<file path="config.mk">
export PLATFORM = ihp-sg13g2
export DESIGN_NAME = buf_addr_sched_flat
export DESIGN_NICKNAME = d
export VERILOG_FILES = /design/src/rtl/buf_addr_sched_pkg.sv /design/src/rtl/buf_addr_sched_if.sv /design/src/rtl/buf_addr_sched_blk_id_fifo.sv /design/src/rtl/buf_addr_sched.sv /design/src/flat_wrapper.sv
export SDC_FILE = /design/constraint.sdc
export NUM_CORES = 1
export LEC_CHECK = 0
export BUFFER_PORTS_ARGS = -buffer_cell sg13g2_buf_2
export CAP_MARGIN = 25
export CORE_ASPECT_RATIO = 1.25
export CORE_MARGIN = 20
export CORE_UTILIZATION = 30
export CTS_CLUSTER_SIZE = 4
export DETAILED_ROUTE_END_ITERATION = 7
export SLEW_MARGIN = 20
export SYNTH_ARGS = -nofsm -noshare
export SYNTH_HDL_FRONTEND = slang
export SYNTH_HIERARCHICAL = 1
export SYNTH_SLANG_ARGS = --single-unit
export TNS_END_PERCENT = 30
</file>
<file path="constraint.sdc">
create_clock -name clk -period 3.5 [get_ports clk]
set_input_delay 0 -clock clk [delete_from_list [all_inputs] [get_ports clk]]
set_output_delay 0 -clock clk [all_outputs]
set_load 0.01 [all_outputs]
</file>
<file path="src/rtl/buf_addr_sched_pkg.sv">
// buf_sched_pkg: shared constants for the buffer address scheduler.
// Holds the RAM partitioning parameters, the write/read FSM state encodings
// and the read-watchdog limit used when RD_TIMEOUT_EN is defined.
package buf_sched_pkg;

  localparam int BLK_NUM        = 32;   // buffer blocks in the packet RAM
  localparam int BLK_W          = 5;    // block ID width
  localparam int BLK_WORDS_W    = 7;    // log2 words per block
  localparam int ADDR_W         = 12;   // RAM word address width
  localparam int CNT_W          = 6;    // occupancy counters, 0..BLK_NUM
  localparam int RD_TIMEOUT_CYC = 1023; // read watchdog limit in cycles

  // Write FSM
  localparam logic [1:0] ST_INIT   = 2'd0;
  localparam logic [1:0] ST_W_IDLE = 2'd1;
  localparam logic [1:0] ST_W_BUSY = 2'd2;

  // Read FSM
  localparam logic [1:0] ST_R_IDLE  = 2'd0;
  localparam logic [1:0] ST_R_ISSUE = 2'd1;
  localparam logic [1:0] ST_R_WAIT  = 2'd2;

endpackage

</file>
<file path="src/rtl/buf_addr_sched_if.sv">
// buf_addr_sched_if: handshake/bus bundle between the scheduler and the
// ibm / ebm / data controller.
//   master : ibm/ebm/data-controller side (drives requests, reads addresses)
//   slave  : scheduler side
interface buf_addr_sched_if;
  import buf_sched_pkg::*;

  logic              in_alloc_req;
  logic              in_pkt_done;
  logic              out_buf_full;
  logic [ADDR_W-1:0] addr2data_waddr;
  logic              addr2data_waddr_wr;
  logic              in_ebm_ready;
  logic [ADDR_W-1:0] addr2data_raddr;
  logic              addr2data_raddr_wr;
  logic              in_data_cache_valid;
  logic [CNT_W-1:0]  out_free_cnt;
  logic [CNT_W-1:0]  out_txq_cnt;
  logic              out_err;

  modport master (
    output in_alloc_req, in_pkt_done, in_ebm_ready, in_data_cache_valid,
    input  out_buf_full, addr2data_waddr, addr2data_waddr_wr,
           addr2data_raddr, addr2data_raddr_wr, out_free_cnt, out_txq_cnt,
           out_err
  );

  modport slave (
    input  in_alloc_req, in_pkt_done, in_ebm_ready, in_data_cache_valid,
    output out_buf_full, addr2data_waddr, addr2data_waddr_wr,
           addr2data_raddr, addr2data_raddr_wr, out_free_cnt, out_txq_cnt,
           out_err
  );
endinterface

</file>
<file path="src/rtl/buf_addr_sched_blk_id_fifo.sv">
// blk_id_fifo: synchronous first-word-fall-through FIFO of block IDs.
// Ports:
//   clk, rst_n      clock, synchronous active-low reset (pointers/count only)
//   push, push_data write one entry (ignored when full)
//   pop             consume head entry (ignored when empty)
//   pop_data        current head entry
//   empty           no entries
//   count           registered occupancy, 0..DEPTH
module blk_id_fifo #(
  parameter int DATA_W = 5,
  parameter int DEPTH  = 32,
  parameter int CNT_W  = 6
) (
  input  logic              clk,
  input  logic              rst_n,
  input  logic              push,
  input  logic [DATA_W-1:0] push_data,
  input  logic              pop,
  output logic [DATA_W-1:0] pop_data,
  output logic              empty,
  output logic [CNT_W-1:0]  count
);
  localparam int PTR_W = $clog2(DEPTH);

  logic [DATA_W-1:0] mem_q [DEPTH];
  logic [PTR_W-1:0]  wr_ptr_q, wr_ptr_d;
  logic [PTR_W-1:0]  rd_ptr_q, rd_ptr_d;
  logic [CNT_W-1:0]  count_q, count_d;
  logic              full;
  logic              push_ok, pop_ok;

  assign full     = (count_q == CNT_W'(DEPTH));
  assign empty    = (count_q == '0);
  assign count    = count_q;
  assign pop_data = mem_q[rd_ptr_q];
  assign push_ok  = push && !full;
  assign pop_ok   = pop && !empty;

  // DEPTH is a power of two, so the pointers wrap on their own.
  always_comb begin
    wr_ptr_d = wr_ptr_q + PTR_W'(push_ok);
    rd_ptr_d = rd_ptr_q + PTR_W'(pop_ok);
    count_d  = count_q + CNT_W'(push_ok) - CNT_W'(pop_ok);
  end

  always_ff @(posedge clk) begin
    if (!rst_n) begin
      wr_ptr_q <= '0;
      rd_ptr_q <= '0;
      count_q  <= '0;
    end else begin
      wr_ptr_q <= wr_ptr_d;
      rd_ptr_q <= rd_ptr_d;
      count_q  <= count_d;
    end
  end

  always_ff @(posedge clk) begin
    if (push_ok) mem_q[wr_ptr_q] <= push_data;
  end

  // Both instances are sized to hold every block, so a push into a full
  // FIFO means a block ID was duplicated somewhere upstream.
  push_when_full_a: assert property (@(posedge clk) disable iff (!rst_n) !(push && full));

endmodule

</file>
<file path="src/rtl/buf_addr_sched.sv">
// buf_addr_sched: buffer address scheduler for the 4096x134 packet RAM.
// Splits the RAM into 128-word blocks, hands one free block to each new
// packet, queues finished packets in arrival order and returns each block to
// the free list once its tail has been read out.
// Ports:
//   clk    core clock
//   rst_n  synchronous active-low reset
//   bus    buf_addr_sched_if.slave: alloc/done from ibm, write/read base
//          addresses and strobes, ebm ready, tail marker, counters, error
// Build option: RD_TIMEOUT_EN adds a 10-bit watchdog in R_WAIT that releases
// the block and flags an error if the tail marker never arrives.
module buf_addr_sched
  import buf_sched_pkg::*;
(
  input  logic             clk,
  input  logic             rst_n,
  buf_addr_sched_if.slave  bus
);

  logic [1:0]        wstate_q, wstate_d;
  logic [1:0]        rstate_q, rstate_d;
  logic [BLK_W-1:0]  init_cnt_q, init_cnt_d;
  logic [BLK_W-1:0]  cur_wid_q, cur_wid_d;
  logic [BLK_W-1:0]  cur_rid_q, cur_rid_d;
  logic [ADDR_W-1:0] waddr_q, waddr_d;
  logic [ADDR_W-1:0] raddr_q, raddr_d;
  logic              waddr_wr_q, waddr_wr_d;
  logic              raddr_wr_q, raddr_wr_d;
  logic              err_q, err_d;
`ifdef RD_TIMEOUT_EN
  logic [9:0]        tmo_cnt_q, tmo_cnt_d;
`endif

  logic              init_push, rel_push, rd_tmo, werr;
  logic              free_push, free_pop, free_empty;
  logic [BLK_W-1:0]  free_din, free_dout;
  logic [CNT_W-1:0]  free_cnt;
  logic              txq_push, txq_pop, txq_empty;
  logic [BLK_W-1:0]  txq_dout;
  logic [CNT_W-1:0]  txq_cnt;

  // INIT and release never coincide: the txq is empty during INIT.
  assign free_push = init_push || rel_push;
  assign free_din  = init_push ? init_cnt_q : cur_rid_q;

  blk_id_fifo #(.DATA_W(BLK_W), .DEPTH(BLK_NUM), .CNT_W(CNT_W)) u_free_fifo (
    .clk(clk), .rst_n(rst_n), .push(free_push), .push_data(free_din),
    .pop(free_pop), .pop_data(free_dout), .empty(free_empty), .count(free_cnt)
  );

  blk_id_fifo #(.DATA_W(BLK_W), .DEPTH(BLK_NUM), .CNT_W(CNT_W)) u_txq_fifo (
    .clk(clk), .rst_n(rst_n), .push(txq_push), .push_data(cur_wid_q),
    .pop(txq_pop), .pop_data(txq_dout), .empty(txq_empty), .count(txq_cnt)
  );

  // Write side: INIT fill, then grant one block per packet.
  always_comb begin
    wstate_d   = wstate_q;
    init_cnt_d = init_cnt_q;
    cur_wid_d  = cur_wid_q;
    waddr_d    = waddr_q;
    waddr_wr_d = 1'b0;
    init_push  = 1'b0;
    free_pop   = 1'b0;
    txq_push   = 1'b0;
    werr       = 1'b0;
    case (wstate_q)
      ST_INIT: begin
        init_push  = 1'b1;
        init_cnt_d = init_cnt_q + 1'b1;
        if (init_cnt_q == BLK_W'(BLK_NUM - 1)) wstate_d = ST_W_IDLE;
        werr = bus.in_alloc_req || bus.in_pkt_done;
      end
      ST_W_IDLE: begin
        if (bus.in_alloc_req) begin
          if (!free_empty) begin
            free_pop   = 1'b1;
            cur_wid_d  = free_dout;
            waddr_d    = {free_dout, {BLK_WORDS_W{1'b0}}};
            waddr_wr_d = 1'b1;
            wstate_d   = ST_W_BUSY;
          end else begin
            werr = 1'b1;
          end
        end
        if (bus.in_pkt_done) werr = 1'b1;
      end
      ST_W_BUSY: begin
        if (bus.in_alloc_req) werr = 1'b1;
        if (bus.in_pkt_done) begin
          txq_push = 1'b1;
          wstate_d = ST_W_IDLE;
        end
      end
      default: wstate_d = ST_INIT;
    endcase
  end

  // Read side: one outstanding read at a time.
  always_comb begin
    rstate_d   = rstate_q;
    cur_rid_d  = cur_rid_q;
    raddr_d    = raddr_q;
    raddr_wr_d = 1'b0;
    txq_pop    = 1'b0;
    rel_push   = 1'b0;
    rd_tmo     = 1'b0;
`ifdef RD_TIMEOUT_EN
    tmo_cnt_d  = tmo_cnt_q;
`endif
    case (rstate_q)
      ST_R_IDLE: begin
        if (!txq_empty && bus.in_ebm_ready) begin
          txq_pop   = 1'b1;
          cur_rid_d = txq_dout;
          rstate_d  = ST_R_ISSUE;
        end
      end
      ST_R_ISSUE: begin
        raddr_d    = {cur_rid_q, {BLK_WORDS_W{1'b0}}};
        raddr_wr_d = 1'b1;
        rstate_d   = ST_R_WAIT;
`ifdef RD_TIMEOUT_EN
        tmo_cnt_d  = '0;
`endif
      end
      ST_R_WAIT: begin
        if (bus.in_data_cache_valid) begin
          rel_push = 1'b1;
          rstate_d = ST_R_IDLE;
        end
`ifdef RD_TIMEOUT_EN
        // Counter is 0 in the strobe cycle, so firing at LIMIT-1 lands the
        // error pulse exactly LIMIT cycles after raddr_wr.
        else if (tmo_cnt_q == 10'(RD_TIMEOUT_CYC - 1)) begin
          rel_push = 1'b1;
          rd_tmo   = 1'b1;
          rstate_d = ST_R_IDLE;
        end else begin
          tmo_cnt_d = tmo_cnt_q + 1'b1;
        end
`endif
      end
      default: rstate_d = ST_R_IDLE;
    endcase
  end

  assign err_d = werr || rd_tmo;

  always_ff @(posedge clk) begin
    if (!rst_n) begin
      wstate_q   <= ST_INIT;
      rstate_q   <= ST_R_IDLE;
      init_cnt_q <= '0;
      waddr_q    <= '0;
      raddr_q    <= '0;
      waddr_wr_q <= 1'b0;
      raddr_wr_q <= 1'b0;
      err_q      <= 1'b0;
`ifdef RD_TIMEOUT_EN
      tmo_cnt_q  <= '0;
`endif
    end else begin
      wstate_q   <= wstate_d;
      rstate_q   <= rstate_d;
      init_cnt_q <= init_cnt_d;
      waddr_q    <= waddr_d;
      raddr_q    <= raddr_d;
      waddr_wr_q <= waddr_wr_d;
      raddr_wr_q <= raddr_wr_d;
      err_q      <= err_d;
`ifdef RD_TIMEOUT_EN
      tmo_cnt_q  <= tmo_cnt_d;
`endif
    end
  end

  always_ff @(posedge clk) begin
    cur_wid_q <= cur_wid_d;
    cur_rid_q <= cur_rid_d;
  end

  assign bus.out_buf_full       = (wstate_q == ST_INIT) || free_empty;
  assign bus.addr2data_waddr    = waddr_q;
  assign bus.addr2data_waddr_wr = waddr_wr_q;
  assign bus.addr2data_raddr    = raddr_q;
  assign bus.addr2data_raddr_wr = raddr_wr_q;
  assign bus.out_free_cnt       = free_cnt;
  assign bus.out_txq_cnt        = txq_cnt;
  assign bus.out_err            = err_q;

endmodule
</file>
<file path="src/flat_wrapper.sv">
// flat-port wrapper written by rule: the top's interface ports become plain ports
module buf_addr_sched_flat import buf_sched_pkg::*;
  (clk, rst_n, bus_in_alloc_req, bus_in_pkt_done, bus_in_ebm_ready, bus_in_data_cache_valid, bus_out_buf_full, bus_addr2data_waddr, bus_addr2data_waddr_wr, bus_addr2data_raddr, bus_addr2data_raddr_wr, bus_out_free_cnt, bus_out_txq_cnt, bus_out_err);
  buf_addr_sched_if bus_i ();
  input  logic clk;
  input  logic rst_n;
  input wire logic [$bits(bus_i.in_alloc_req)-1:0] bus_in_alloc_req;
  input wire logic [$bits(bus_i.in_pkt_done)-1:0] bus_in_pkt_done;
  input wire logic [$bits(bus_i.in_ebm_ready)-1:0] bus_in_ebm_ready;
  input wire logic [$bits(bus_i.in_data_cache_valid)-1:0] bus_in_data_cache_valid;
  output wire logic [$bits(bus_i.out_buf_full)-1:0] bus_out_buf_full;
  output wire logic [$bits(bus_i.addr2data_waddr)-1:0] bus_addr2data_waddr;
  output wire logic [$bits(bus_i.addr2data_waddr_wr)-1:0] bus_addr2data_waddr_wr;
  output wire logic [$bits(bus_i.addr2data_raddr)-1:0] bus_addr2data_raddr;
  output wire logic [$bits(bus_i.addr2data_raddr_wr)-1:0] bus_addr2data_raddr_wr;
  output wire logic [$bits(bus_i.out_free_cnt)-1:0] bus_out_free_cnt;
  output wire logic [$bits(bus_i.out_txq_cnt)-1:0] bus_out_txq_cnt;
  output wire logic [$bits(bus_i.out_err)-1:0] bus_out_err;
  assign bus_i.in_alloc_req = bus_in_alloc_req;
  assign bus_i.in_pkt_done = bus_in_pkt_done;
  assign bus_i.in_ebm_ready = bus_in_ebm_ready;
  assign bus_i.in_data_cache_valid = bus_in_data_cache_valid;
  assign bus_out_buf_full = bus_i.out_buf_full;
  assign bus_addr2data_waddr = bus_i.addr2data_waddr;
  assign bus_addr2data_waddr_wr = bus_i.addr2data_waddr_wr;
  assign bus_addr2data_raddr = bus_i.addr2data_raddr;
  assign bus_addr2data_raddr_wr = bus_i.addr2data_raddr_wr;
  assign bus_out_free_cnt = bus_i.out_free_cnt;
  assign bus_out_txq_cnt = bus_i.out_txq_cnt;
  assign bus_out_err = bus_i.out_err;
  buf_addr_sched u_core (.clk(clk), .rst_n(rst_n), .bus(bus_i));
endmodule
</file>
<file path="ihp-sg13g2_excerpts/config.mk">
# Some lines of ihp-sg13g2/config.mk
# A value set with ?= is a default, which the design's own settings replace.
export DONT_USE_CELLS += \
sg13g2_lgcp_1 \
sg13g2_sighold \
sg13g2_slgcp_1 \
sg13g2_dfrbp_2
export MIN_ROUTING_LAYER    ?= Metal2
export MAX_ROUTING_LAYER    ?= Metal5
</file>
<file path="ihp-sg13g2_excerpts/tech.lef">
# Some lines of ihp-sg13g2/lef/sg13g2_tech.lef
LAYER Metal2
  TYPE ROUTING ;
  DIRECTION VERTICAL ;
  PITCH 0.48 ;
  WIDTH 0.20 ;
END Metal2
LAYER Metal3
  TYPE ROUTING ;
  DIRECTION HORIZONTAL ;
  PITCH 0.42 ;
  WIDTH 0.20 ;
END Metal3
LAYER Metal4
  TYPE ROUTING ;
  DIRECTION VERTICAL ;
  PITCH 0.48 ;
  WIDTH 0.20 ;
END Metal4
LAYER Metal5
  TYPE ROUTING ;
  DIRECTION HORIZONTAL ;
  PITCH 0.42 ;
  WIDTH 0.20 ;
END Metal5
# Some lines of ihp-sg13g2/lef/sg13g2_stdcell.lef
SITE CoreSite
  CLASS CORE ;
  SIZE 0.48 BY 3.78 ;
END CoreSite
</file>
<file path="ihp-sg13g2_excerpts/setRC.tcl">
# Some lines of ihp-sg13g2/setRC.tcl
# kohm/um and pF/um, for estimates until the routed wires are extracted.
set_layer_rc -layer Metal2 -resistance 2.53519E-03 -capacitance 1.69121E-04
set_layer_rc -layer Metal3 -resistance 1.54329E-03 -capacitance 1.82832E-04
set_layer_rc -layer Metal4 -resistance 6.31424E-04 -capacitance 1.66454E-04
set_layer_rc -layer Metal5 -resistance 6.84051E-04 -capacitance 8.57431E-05
set_wire_rc -signal -resistance 2.07259E-03 -capacitance 1.73072E-04
set_wire_rc -clock -resistance 2.48603E-03 -capacitance 1.44812E-04
</file>
<file path="ihp-sg13g2_excerpts/cells.lib">
/* Excerpt of the cell library that the flow read, with its values unchanged. Cells: for some kinds
   of gate, the type with the most total area after synthesis (run 1). Some cells of the worst setup
   path after layout (run 1) are included. Delay tables are given for some arcs of that path, cut to
   the rows and columns near its slews and loads. Where several tables fit an arc's edges, the
   slowest sets its delay; tables that set no delay on this path are left out. Further tables are
   examples, with their first few index points only. Other cells, attributes and tables are omitted.
   */
/* ihp-sg13g2/lib/sg13g2_stdcell_typ_1p20V_25C.lib */
library (sg13g2_stdcell_typ_1p20V_25C) {
  delay_model : table_lookup;
  capacitive_load_unit (1,pf);
  leakage_power_unit : "1pW";
  time_unit : "1ns";
  voltage_unit : "1V";
  nom_temperature : 25;
  nom_voltage : 1.2;
  operating_conditions (sg13g2_stdcell_typ_1p20V_25C) {
    process : 1;
    temperature : 25;
    voltage : 1.2;
  }
  lu_table_template (TIMING_DELAY_7x7ds1) {
    variable_1 : input_net_transition;
    variable_2 : total_output_net_capacitance;
  }
  power_lut_template (passive_POWER_7x1ds1) {
    variable_1 : input_transition_time;
  }
  cell (sg13g2_buf_1) {
    area : 7.2576;
    cell_leakage_power : 110.317;
    pin (X) {
      direction : "output";
      function : "A";
      max_capacitance : 0.3;
    }
    pin (A) {
      direction : "input";
      capacitance : 0.00226339;
    }
  }
  cell (sg13g2_dfrbpq_1) {
    area : 48.9888;
    cell_leakage_power : 510.516;
    pin (Q) {
      direction : "output";
      function : "IQ";
      max_capacitance : 0.3;
      timing () {
        related_pin : "CLK";
        timing_sense : non_unate;
        timing_type : rising_edge;
        cell_fall (TIMING_DELAY_7x7ds1) {
          index_1 ("0.0186, 0.0966, 0.174");
          index_2 ("0.001, 0.0234, 0.039");
          values ( \
            "0.154285, 0.209118, 0.243731", \
            "0.191894, 0.246853, 0.281603", \
            "0.217177, 0.272107, 0.306819" \
          );
        }
      }
    }
    pin (CLK) {
      direction : "input";
      capacitance : 0.00276968;
      internal_power () {
        rise_power (passive_POWER_7x1ds1) {
          index_1 ("0.0186, 0.0966, 0.174");
          values ( \
            "0.0110468, 0.0106605, 0.0106869" \
          );
        }
      }
    }
    pin (D) {
      direction : "input";
      capacitance : 0.00141962;
    }
    pin (RESET_B) {
      direction : "input";
      capacitance : 0.00508666;
    }
    ff (IQ,IQN) {
      clear : "RESET_B'";
      clocked_on : "CLK";
      next_state : "D";
    }
  }
  cell (sg13g2_inv_2) {
    area : 7.2576;
    pin (Y) {
      direction : "output";
      function : "!(A)";
      max_capacitance : 0.6;
      timing () {
        related_pin : "A";
        timing_sense : negative_unate;
        timing_type : combinational;
        cell_fall (TIMING_DELAY_7x7ds1) {
          index_1 ("0.0966, 0.174, 0.3294");
          index_2 ("0.001, 0.0468");
          values ( \
            "0.0342181, 0.117249", \
            "0.0429622, 0.15119", \
            "0.0539328, 0.201876" \
          );
        }
      }
    }
    pin (A) {
      direction : "input";
      capacitance : 0.00567488;
    }
  }
  cell (sg13g2_mux2_1) {
    area : 18.144;
    cell_leakage_power : 246.339;
    pin (X) {
      direction : "output";
      function : "(!S*A0)+(S*A1)";
      max_capacitance : 0.3;
      timing () {
        related_pin : "S";
        timing_sense : negative_unate;
        timing_type : combinational;
        when : "(A0 * !A1)";
        cell_fall (TIMING_DELAY_7x7ds1) {
          index_1 ("0.0966, 0.174, 0.3294");
          index_2 ("0.001, 0.0234");
          values ( \
            "0.171992, 0.237997", \
            "0.193266, 0.259153", \
            "0.223782, 0.289763" \
          );
        }
      }
    }
    pin (A0) {
      direction : "input";
      capacitance : 0.00278055;
    }
    pin (A1) {
      direction : "input";
      capacitance : 0.00288461;
    }
    pin (S) {
      direction : "input";
      capacitance : 0.00505031;
    }
  }
  cell (sg13g2_nand2_1) {
    area : 7.2576;
    pin (Y) {
      direction : "output";
      function : "!(A*B)";
      max_capacitance : 0.3;
      timing () {
        related_pin : "A";
        timing_sense : negative_unate;
        timing_type : combinational;
        cell_rise (TIMING_DELAY_7x7ds1) {
          index_1 ("0.0966, 0.174, 0.3294");
          index_2 ("0.001, 0.0234, 0.039");
          values ( \
            "0.0437056, 0.129513, 0.174291", \
            "0.0541793, 0.163308, 0.213434", \
            "0.0673349, 0.215685, 0.278617" \
          );
        }
      }
    }
    pin (A) {
      direction : "input";
      capacitance : 0.00288593;
    }
    pin (B) {
      direction : "input";
      capacitance : 0.00297812;
    }
  }
  cell (sg13g2_nor4_2) {
    area : 21.7728;
    pin (Y) {
      direction : "output";
      function : "!(A+B+C+D)";
      max_capacitance : 0.6;
      timing () {
        related_pin : "A";
        timing_sense : negative_unate;
        timing_type : combinational;
        cell_rise (TIMING_DELAY_7x7ds1) {
          index_1 ("0.0966, 0.174");
          index_2 ("0.001, 0.0468");
          values ( \
            "0.13666, 0.41212", \
            "0.153314, 0.431654" \
          );
        }
      }
    }
    pin (A) {
      direction : "input";
      capacitance : 0.00575888;
    }
    pin (B) {
      direction : "input";
      capacitance : 0.00571716;
    }
    pin (C) {
      direction : "input";
      capacitance : 0.00567206;
    }
    pin (D) {
      direction : "input";
      capacitance : 0.00553397;
    }
  }
  cell (sg13g2_o21ai_1) {
    area : 9.072;
    pin (Y) {
      direction : "output";
      function : "!((A1+A2)*B1)";
      max_capacitance : 0.3;
      timing () {
        related_pin : "A2";
        timing_sense : negative_unate;
        timing_type : combinational;
        cell_fall (TIMING_DELAY_7x7ds1) {
          index_1 ("0.0966, 0.174, 0.3294");
          index_2 ("0.001, 0.0234, 0.039");
          values ( \
            "0.0625656, 0.168741, 0.233757", \
            "0.0752713, 0.197652, 0.26575", \
            "0.0903018, 0.244209, 0.320506" \
          );
        }
      }
    }
    pin (A1) {
      direction : "input";
      capacitance : 0.00337155;
    }
    pin (A2) {
      direction : "input";
      capacitance : 0.0033406;
    }
    pin (B1) {
      direction : "input";
      capacitance : 0.00320963;
    }
  }
}
</file>
======== Word-level counts from Yosys, hierarchy flattened ========
Memories as Yosys holds them, arrays and structs flattened. A register that Yosys moved wholly into a read port is not among the register bits.
Index checks and enable logic that the tools add are counted.
cells by class
  eq/ne operators ......................... 13
  multiplexer cells ....................... 30
  add/subtract/negate cells ............... 9
  bitwise gates (word level) .............. 1
  reduce and logical (&&, ||, !) cells .... 20
operators with widths
  kind                 number
  $add 5x1->5          4
  $mux 1               19
  $add 6x1->6          2
  $eq 6x6->1 const B   2
  $logic_not 6->1      2
  $mux 2               6
  $pmux 2 s3           2
  $sub 6x1->6          2
  $mux 5               2
  $ne 2x2->1 const B   4
  $add 5x1->5 const B  1
  $eq 5x5->1 const B   1
  $logic_and 1x1->1    5
  $eq 2x1->1 const B   2
  $eq 2x2->1 const B   2
  $logic_not 1->1      4
  $logic_not 2->1      2
  $ne 2x1->1 const B   2
  $reduce_and 2->1     2
  $reduce_and 4->1     1
  $logic_or 1x1->1     3
  $pmux 1 s3           1
  $reduce_and 3->1     1
  $not 1->1            1
word-level totals
  input port bits ......................... 6
  memory bits (writable) .................. 320
  output and inout port bits .............. 40
  memories ................................ 2
  word-level logic and storage cells ...... 90
  register bits ........................... 59
memory list
  memory                    words  width  rd ports  clocked after memory_dff  wr ports  RTL line                          RTL
  u_core.u_free_fifo.mem_q  32     5      1         1                         1         buf_addr_sched_blk_id_fifo.sv:25  logic [DATA_W-1:0] mem_q [DEPTH];
  u_core.u_txq_fifo.mem_q   32     5      1         1                         1         buf_addr_sched_blk_id_fifo.sv:25

======== Logic depth before layout (Yosys ltp) ========
Gate-level depths: netlist (run 1).
  word-level depth ........................ 7
  gate-level depth with buffers ........... 13
  depth with buffers taken out ............ 10

======== Cells and area by module ========
The synthesis (run 1) kept the hierarchy.
modules (own cells, without submodules)
  module                            times used  sequential area each (um^2)  area an instance (um^2)  cells an instance
  blk_id_fifo (u_core.u_free_fifo)  1           8622.0                       16188.0                  702
  blk_id_fifo (u_core.u_txq_fifo)   1           8622.0                       15955.7                  659
  buf_addr_sched                    1           1567.6                       2737.9                   155

======== Least setup slack after synthesis (run 1) ========
No wires, ideal clock.
  kind .................................... register to register
  from .................................... register u_core.u_free_fifo.count_q[2], in the netlist u_core/u_free_fifo/count[2]
  to ...................................... register u_core.u_free_fifo.count_q[5], in the netlist u_core/u_free_fifo/count[5]
  data required time ...................... 3378 ps
  cell stages (with the launch flop) ...... 14
  period minus slack after synthesis ...... 1876 ps
  arrival time ............................ 1754 ps
  setup slack ............................. 1624 ps
  library setup time ...................... 122 ps
  path buffers ............................ 3
  cells stage by stage .................... dfrbpq_1 -> buf_16 -> nor4_2 -> buf_8 -> nand2b_1 -> nor2_1 -> nor2b_2 -> nand2_1 -> inv_2 -> buf_1 -> nor2b_1 -> o21ai_1 -> nor3_1 -> mux2_1
between the ends
  longest elaborated chain between the ends .. 6
  elaborated cells between the ends (all ways) .. 11
  those cells by class .................... add/sub: 2; eq/ne: 1; mux: 3; reduce/logical: 5
ends and longest elaborated chain
  element                 RTL line                          RTL
  from (decl)             buf_addr_sched_blk_id_fifo.sv:28  logic [CNT_W-1:0] count_q, count_d;
  from (signal assigned)  buf_addr_sched_blk_id_fifo.sv:54  count_q <= count_d;
  $logic_not 6->1         buf_addr_sched_blk_id_fifo.sv:33  assign empty = (count_q == '0);
  via u_core.free_empty   buf_addr_sched.sv:35              logic free_push, free_pop, free_empty;
  $mux 1                  buf_addr_sched.sv:76              if (!free_empty) begin
  $mux 1                  buf_addr_sched.sv:75              if (bus.in_alloc_req) begin
  $mux 1                  buf_addr_sched.sv:67              case (wstate_q)
  via u_core.free_pop     buf_addr_sched.sv:35
  $logic_and 1x1->1       buf_addr_sched_blk_id_fifo.sv:37  assign pop_ok = pop && !empty;
  $sub 6x1->6             buf_addr_sched_blk_id_fifo.sv:43  count_d = count_q + CNT_W'(push_ok) - CNT_W'(pop_ok);
The timed path passes the listed nets, and every way through them passes these cells.
A chain may end at the register's enable or synchronous reset.

======== Worst setup path after layout (run 1) ========
Same ends and word-level chain as after synthesis.

======== Cells and area after synthesis (run 1), for the excerpt's cell types ========
instances and area
  cell                           number  total area (um^2)
  dfrbpq_1                       384     18811.7
  mux2_1                         381     6912.9
  buf_1                          87      631.4
  o21ai_1                        52      471.7
  nand2_1                        28      203.2
  nor4_2                         4       87.1
  inv_2                          2       14.5
  types not in the excerpt (35)  578     7749.0
  total                          1516    34881.6

======== Worst setup path after layout (run 1), arc by arc ========
With extracted wires. A load is pins plus wire; the timer also models wire resistance, so a delay can differ from the table's value at that load.
launch
  kind .................................... register to register
  clock arrival at the launching flip-flop .. 0.3219 ns
arc by arc
  cell      pins    transitions  input wire delay (ns)  slew at the input (ns)  load capacitance (pF)  arc delay (ns)
  dfrbpq_1  CLK->Q  rise->fall   0.0000                 0.0210                  0.0361                 0.2380
  nor4_2    A->Y    fall->rise   0.0007                 0.1159                  0.0347                 0.3434
  nand2b_1  B->Y    rise->fall   0.0006                 0.3397                  0.0155                 0.1964
  nor2_1    B->Y    fall->rise   0.0001                 0.1433                  0.0300                 0.2609
  nor2b_2   A->Y    rise->fall   0.0013                 0.2632                  0.0286                 0.1350
  nand2_1   A->Y    fall->rise   0.0002                 0.1031                  0.0238                 0.1333
  inv_2     A->Y    rise->fall   0.0003                 0.1127                  0.0373                 0.1046
  nor2b_1   A->Y    fall->rise   0.0015                 0.0863                  0.0117                 0.1239
  o21ai_1   A2->Y   rise->fall   0.0001                 0.1194                  0.0156                 0.1388
  nor3_1    B->Y    fall->rise   0.0001                 0.1213                  0.0068                 0.1546
  mux2_1    S->X    rise->fall   0.0001                 0.1422                  0.0020                 0.1874
at the end point
  arrival time ............................ 2.3433 ns
  data required time ...................... 3.7039 ns
  setup slack ............................. 1.3606 ns

==> reports/results.ini, run 1 <==
[outcome]
status = finished, violations left
failed_checks = fanout limit

[die]
die_w_um = 345
die_y_um = 421
die-area_mm2 = 0.145
num_rows = 100
io_pins = 46
tapCellCount = 0
start_util = 0.303
coreArea_mm2 = 0.115

[cts]
cts_buffers = 113
cts_resized = 0
cts.sinks = 384
clkTransAtPathRegs_ns = 0.02
htreeDepth = 4
clk_latency_ns = 0.33
cts_max_path_buffers = 3
tritoncts = built
cts_root_buf = buf_16
cts_setup_buffers = 0

[timing]
slew_headroom = 0.816
drv_fanout = 1
tightest_slew_ns = 0.462
fmax_ghz = 0.467
period_needed_ns = 2.14
hold_viol = 0
drv_slew = 0
fin_crit_sh = 0.611
setup_viol = 0
finalSetupTns_ns = 0
hold_ws_ns = 0.287
rsz0062_at_grt = false
skew_ns = 0.00916

[grt]
grt.total_usage = 0.0592
grtUsagemetal4 = 0.00227
antenna_found_initial = 0
use_metal3 = 0.0932
grt_util_metal2 = 0.146
grt_pass1_wl_um = 99200
grt_overflow = 0
grt_max_degree = 17
busiest_layer = Metal2
first_global_vias = 13300

[yosys]
synth_area_leaders = dfrbpq_1 (54%), mux2_1 (20%), mux4_1 (7.1%)
ys_ff_latch = 384
avgSynthCellArea_um2 = 23.0
synth_compound_area_frac = 0.0346
synth.distinct_cells = 42
syn_area_mm2 = 0.0349
syn-instance-count = 1516
yosysWarnings = 6
yosys.area.top_type = dfrbpq_1
synth_comb_area_leader = multiplexers
synth_top_area_frac = 0.539
synthMuxAreaShare = 0.269
synthXorXnorAreaFrac = 0.00333
seq_area_frac_synth = 0.539
synth-simple-area-share = 0.101

[routing]
wl_um = 65800
drc = 0
drt_first_pass_iters = 4
via_count = 12300
viasPerCell = 6.12
postRouteAntennaNets = 0
drtIter0Drc = 554
wl_per_cell_um = 32.6

[finish]
area_growth_pct = 21.7
n_fill_cell = 6941
layout.nets = 2023
final_layout_size_suffix_gt1_frac = 0.109
n_antenna_cell = 0

[critical_path]
setup.worst_path.start_class = flip-flop
cp-end-kind = flip-flop
critPathKind = reg2reg
required_ns = 3.70
cp.arrival_ns = 2.34
critPathMaxFanout = 8

[worst_hold_path]
hold_path_class = in2reg

[placement]
globalplace.congestion = 0.483
portBuffers = 31
dpl.hpwl_um = 49800

[power_and_ir_drop]
vdd_drop_max_mv = 4.11
leakagePower_nw = 4850
power_density_mw_per_mm2 = 305

[job]
cap_violations = 0

-- stage by stage --
stage                     std cells  power, mW  area, µm²   util  setup slack, ns
after floorplan                1910       6.47      37700      -             1.62
after global placement         1897       6.56      37200  0.323             1.51
after detailed placement       1897       6.57      37200  0.323             1.37
after CTS                      2015       13.0      42500  0.368             1.36
after global routing           2015       13.2      42500  0.368             1.18
final                          2015       12.9      42500  0.368             1.36
-- cell usage after synthesis --
master and instances:
inv_1 34, tiehi 3, buf_8 9, buf_4 24, nand2b_1 32, nand3b_1 22, buf_16 2, inv_2 2
a221oi_1 7, or3_1 4, and2_2 1, a22oi_1 7, a21o_2 1, buf_2 35, or4_1 8, nor2_2 25
a21oi_2 7, and2_1 18, nand2_1 28, nor4_1 10, nand2_2 26, nor4_2 4, and3_1 1, nor2b_2 2
nor3_2 5, and4_1 6, a21o_1 7, or4_2 1, dfrbpq_1 384, xnor2_1 8, nor2b_1 19, or2_1 9
mux4_1 65, buf_1 87, nand3_1 42, a21oi_1 39, nand4_1 14, nor2_1 61, tielo 1, mux2_1 381
o21ai_1 52, nor3_1 23
-- cells by family (layout without fill, tap and decap cells) --
logic type,count (synthesis),count (layout)
compound gates,120,120
xor+xnor,8,8
buf+inv,193,298
flops,384,384
mux,446,446
other cells,4,398
simple gates,361,361
-- flip-flops by register name, indices dropped and copies added, names as in the netlist, 6 cells and up --
name,cells
u_core/u_txq_fifo/mem_q,160
u_core/u_free_fifo/count,6
u_core/u_free_fifo/mem_q,160
u_core/u_txq_fifo/count,6
-- what timing repair did --
| action | 4_1_cts | 5_1_grt |
|---|---|---|
| hold buffers | 5 | 0 |
| setup endpoints to repair | 0 | 0 |
| hold endpoints to repair | 21 | 0 |
-- critical path, cell delays in order, from the launching register on --
cell and delay (ns):
dfrbpq_1 0.24, nor4_2 0.34, nand2b_1 0.20, nor2_1 0.26, nor2b_2 0.13, nand2_1 0.13, inv_2 0.10, nor2b_1 0.12
o21ai_1 0.14, nor3_1 0.15, mux2_1 0.19
-- cells in the final DEF, fill, tap and decap left out, types with 26 or more instances in the layout --
cell type,n
a21oi_1,39
buf_1,112
buf_16,113
buf_2,32
dfrbpq_1,384
inv_1,34
mux2_1,381
mux4_1,65
nand2_1,28
nand2_2,26
nand2b_1,32
nand3_1,42
nor2_1,61
o21ai_1,52
tiehi,384
-- cell type report --
cell class | instances | area, µm² | area share
clock buffers | 113 | 5130 | 0.121
inverters | 36 | 200 | 0.00470
repair buffers | 149 | 1180 | 0.0279
tie cells | 398 | 2890 | 0.0680
multi-input cells | 935 | 14200 | 0.335
flip-flops and latches | 384 | 18800 | 0.443
-- report_power, final --
group	switching, mW	internal (mW)	total (mW)
clock network	1.72	4.66	6.39
registers	0.0665	6.08	6.15
logic	0.248	0.142	0.390
-- routing by layer --
metal   vias up  routed length [µm]  part of all wire
Metal5        -                  13           0.00020
Metal4        4                1730             0.026
Metal3      225               28100              0.43
Metal2     5728               36000              0.55
Metal1     6380                   -                 -
-- path summary, 6_finish.rpt --
kind / start / endpoint / slack, ns / cells after the start
worst min-delay path: rst_n / u_core/rstate_q[0] / 0.29 / 3
worst min register to register: u_core/bus.addr2data_raddr[8] / u_core/bus.addr2data_raddr[8] / 0.31 / 2
worst max-delay path: u_core/u_free_fifo/count[2] / u_core/u_free_fifo/count[5] / 1.36 / 10
worst max register to register: u_core/u_free_fifo/count[2] / u_core/u_free_fifo/count[5] / 1.36 / 10
Power figures use the tool's default switching activity.
==> inputs of run 2 (changes only) <==
- clock period: 3.5 -> 2.08 ns (I/O delays scaled with it)
==> reports/results.ini, run 2 (synthesis gave the netlist of run 1 again) <==
[placement]
post-place-ws_ns = 0.105
place_inst = 1931
dpl.hpwl_um = 50300
place_area_mm2 = 0.0376
globalplace.congestion = 0.468
portBuffers = 31

[cts]
tritoncts = built
htreeDepth = 4
cts.sinks = 384
clkTransAtPathRegs_ns = 0.02
clk_latency_ns = 0.32
cts_max_path_buffers = 3
cts_buffers = 113
cts_root_buf = buf_16
cts_resized = 0

[critical_path]
critical_path.top_delay_family = simple AND/OR/NAND/NOR gates
path_common_cell = buf_1
cp.arrival_ns = 2.02
required_ns = 2.28
max_stage_delay_ns = 0.30
reg2reg_slack_ns = 0.26
crit_chain = nor2_1 > a21o_1 > buf_1 > buf_1 > nand3b_1 > or2_1 > a221oi_1 > nand2b_1
path_buf_inv = 2
critPathMaxFanout = 6
setup.worst_path.start_class = flip-flop
critPathKind = reg2reg
cp-end-kind = flip-flop
cp_slowest_cell = nor2_1

[grt]
busiest_layer = Metal2
use_metal3 = 0.0932
grt_util_metal2 = 0.149
antenna_found_initial = 0
grtUsagemetal4 = 0.000230
grt.total_usage = 0.0593
first_global_vias = 13300
grt_overflow = 0
grt_max_degree = 17
grt_pass1_wl_um = 99700

[outcome]
failed_checks = fanout limit
status = finished, violations left

[power_and_ir_drop]
power.internal_mw = 18.3
design_power_total_mw = 21.8
power_density_mw_per_mm2 = 509
switching_power_mw = 3.42
p_sw_frac = 0.157
vdd_drop_max_mv = 12.4
pwr-share-clk = 0.494
seq_power_share = 0.475
leakagePower_nw = 4830
p_comb_frac = 0.031

[timing]
skew_ns = 0.0103
fmax_ghz = 0.550
hold_ws_ns = 0.100
tightest_slew_ns = 0.511
drv_fanout = 1
worst_slack_ns = 0.260
period_needed_ns = 1.82
rsz0062_at_grt = false
fin_crit_sh = 0.875
setup_viol = 0
hold_viol = 0
finalSetupTns_ns = 0
slew_headroom = 0.796
drv_slew = 0

[die]
die_y_um = 421
coreArea_mm2 = 0.115
num_rows = 100
tapCellCount = 0
die_w_um = 345
start_util = 0.303
die-area_mm2 = 0.145
io_pins = 46

[routing]
viasPerCell = 6.07
wl_per_cell_um = 32.4
wl_metal3_um = 28200
wl_metal2_um = 36900
wl_um = 66300
drc = 0
wl_metal4_um = 1250
via_count = 12400
drt_first_pass_iters = 5
postRouteAntennaNets = 0
drtIter0Drc = 541

[finish]
final_layout_size_suffix_gt1_frac = 0.116
area_growth_pct = 22.6
fin_util = 0.371
regArea_mm2 = 0.0188
n_antenna_cell = 0
reg_top3 = u_core/u_free_fifo/mem_q (160), u_core/u_txq_fifo/mem_q (160)
n_fill_cell = 6946
multi_input_area_mm2 = 0.0142
mostFrequentLayoutCells = dfrbpq_1 (384), tiehi (384), mux2_1 (381)
layout.nets = 2057
fin_cells = 2049
final_cell_area_mm2 = 0.0428

[worst_hold_path]
hold_path_class = in2reg

[job]
cap_violations = 0

[run 2: power groups by stage]
stage | combinational (mW) | clock [mW] | sequential (mW)
floorplan | 0.545 | 0 | 10.3
global placement | 0.640 | 0 | 10.4
detailed placement | 0.652 | 0 | 10.4
CTS | 0.662 | 10.8 | 10.3
global route | 0.751 | 11.1 | 10.4
finish | 0.675 | 10.7 | 10.3
[run 2: path summary, 6_finish.rpt]
path                                 start                            end  cells past startpoint
max                     u_core/wstate_q[1]    u_core/u_free_fifo/count[3]                      8
min                       bus_in_ebm_ready  u_core/u_txq_fifo/rd_ptr_q[3]                      7
max reg2reg             u_core/wstate_q[1]    u_core/u_free_fifo/count[3]                      8
min reg2reg  u_core/bus.addr2data_raddr[7]  u_core/bus.addr2data_raddr[7]                      2
[run 2: area by class of cell]
cell class                 count  area share
inverter                      36     0.00467
clock buffer                 113       0.120
tie                          398      0.0676
timing repair buffer         183      0.0349
sequential                   384       0.440
multi-input combinational    935       0.333
[run 2: routing by layer]
layer | part of all wire | up-vias
Metal1 | - | 6453
Metal2 | 0.56 | 5758
Metal3 | 0.42 | 222
Metal4 | 0.019 | 0
Metal5 | 0 | -
[run 2: repair_timing]
item	4_1_cts	5_1_grt
setup buffers	0	1
hold buffers	4	0
endpoints found under the hold margin	6	0
setup endpoints to repair	0	5
[run 2: worst reg2reg max path, stage delays in order (launching register included)]
cell,delay (ns)
dfrbpq_1,0.21
nor2_1,0.30
a21o_1,0.30
buf_1,0.20
buf_1,0.15
nand3b_1,0.16
or2_1,0.14
a221oi_1,0.13
nand2b_1,0.10
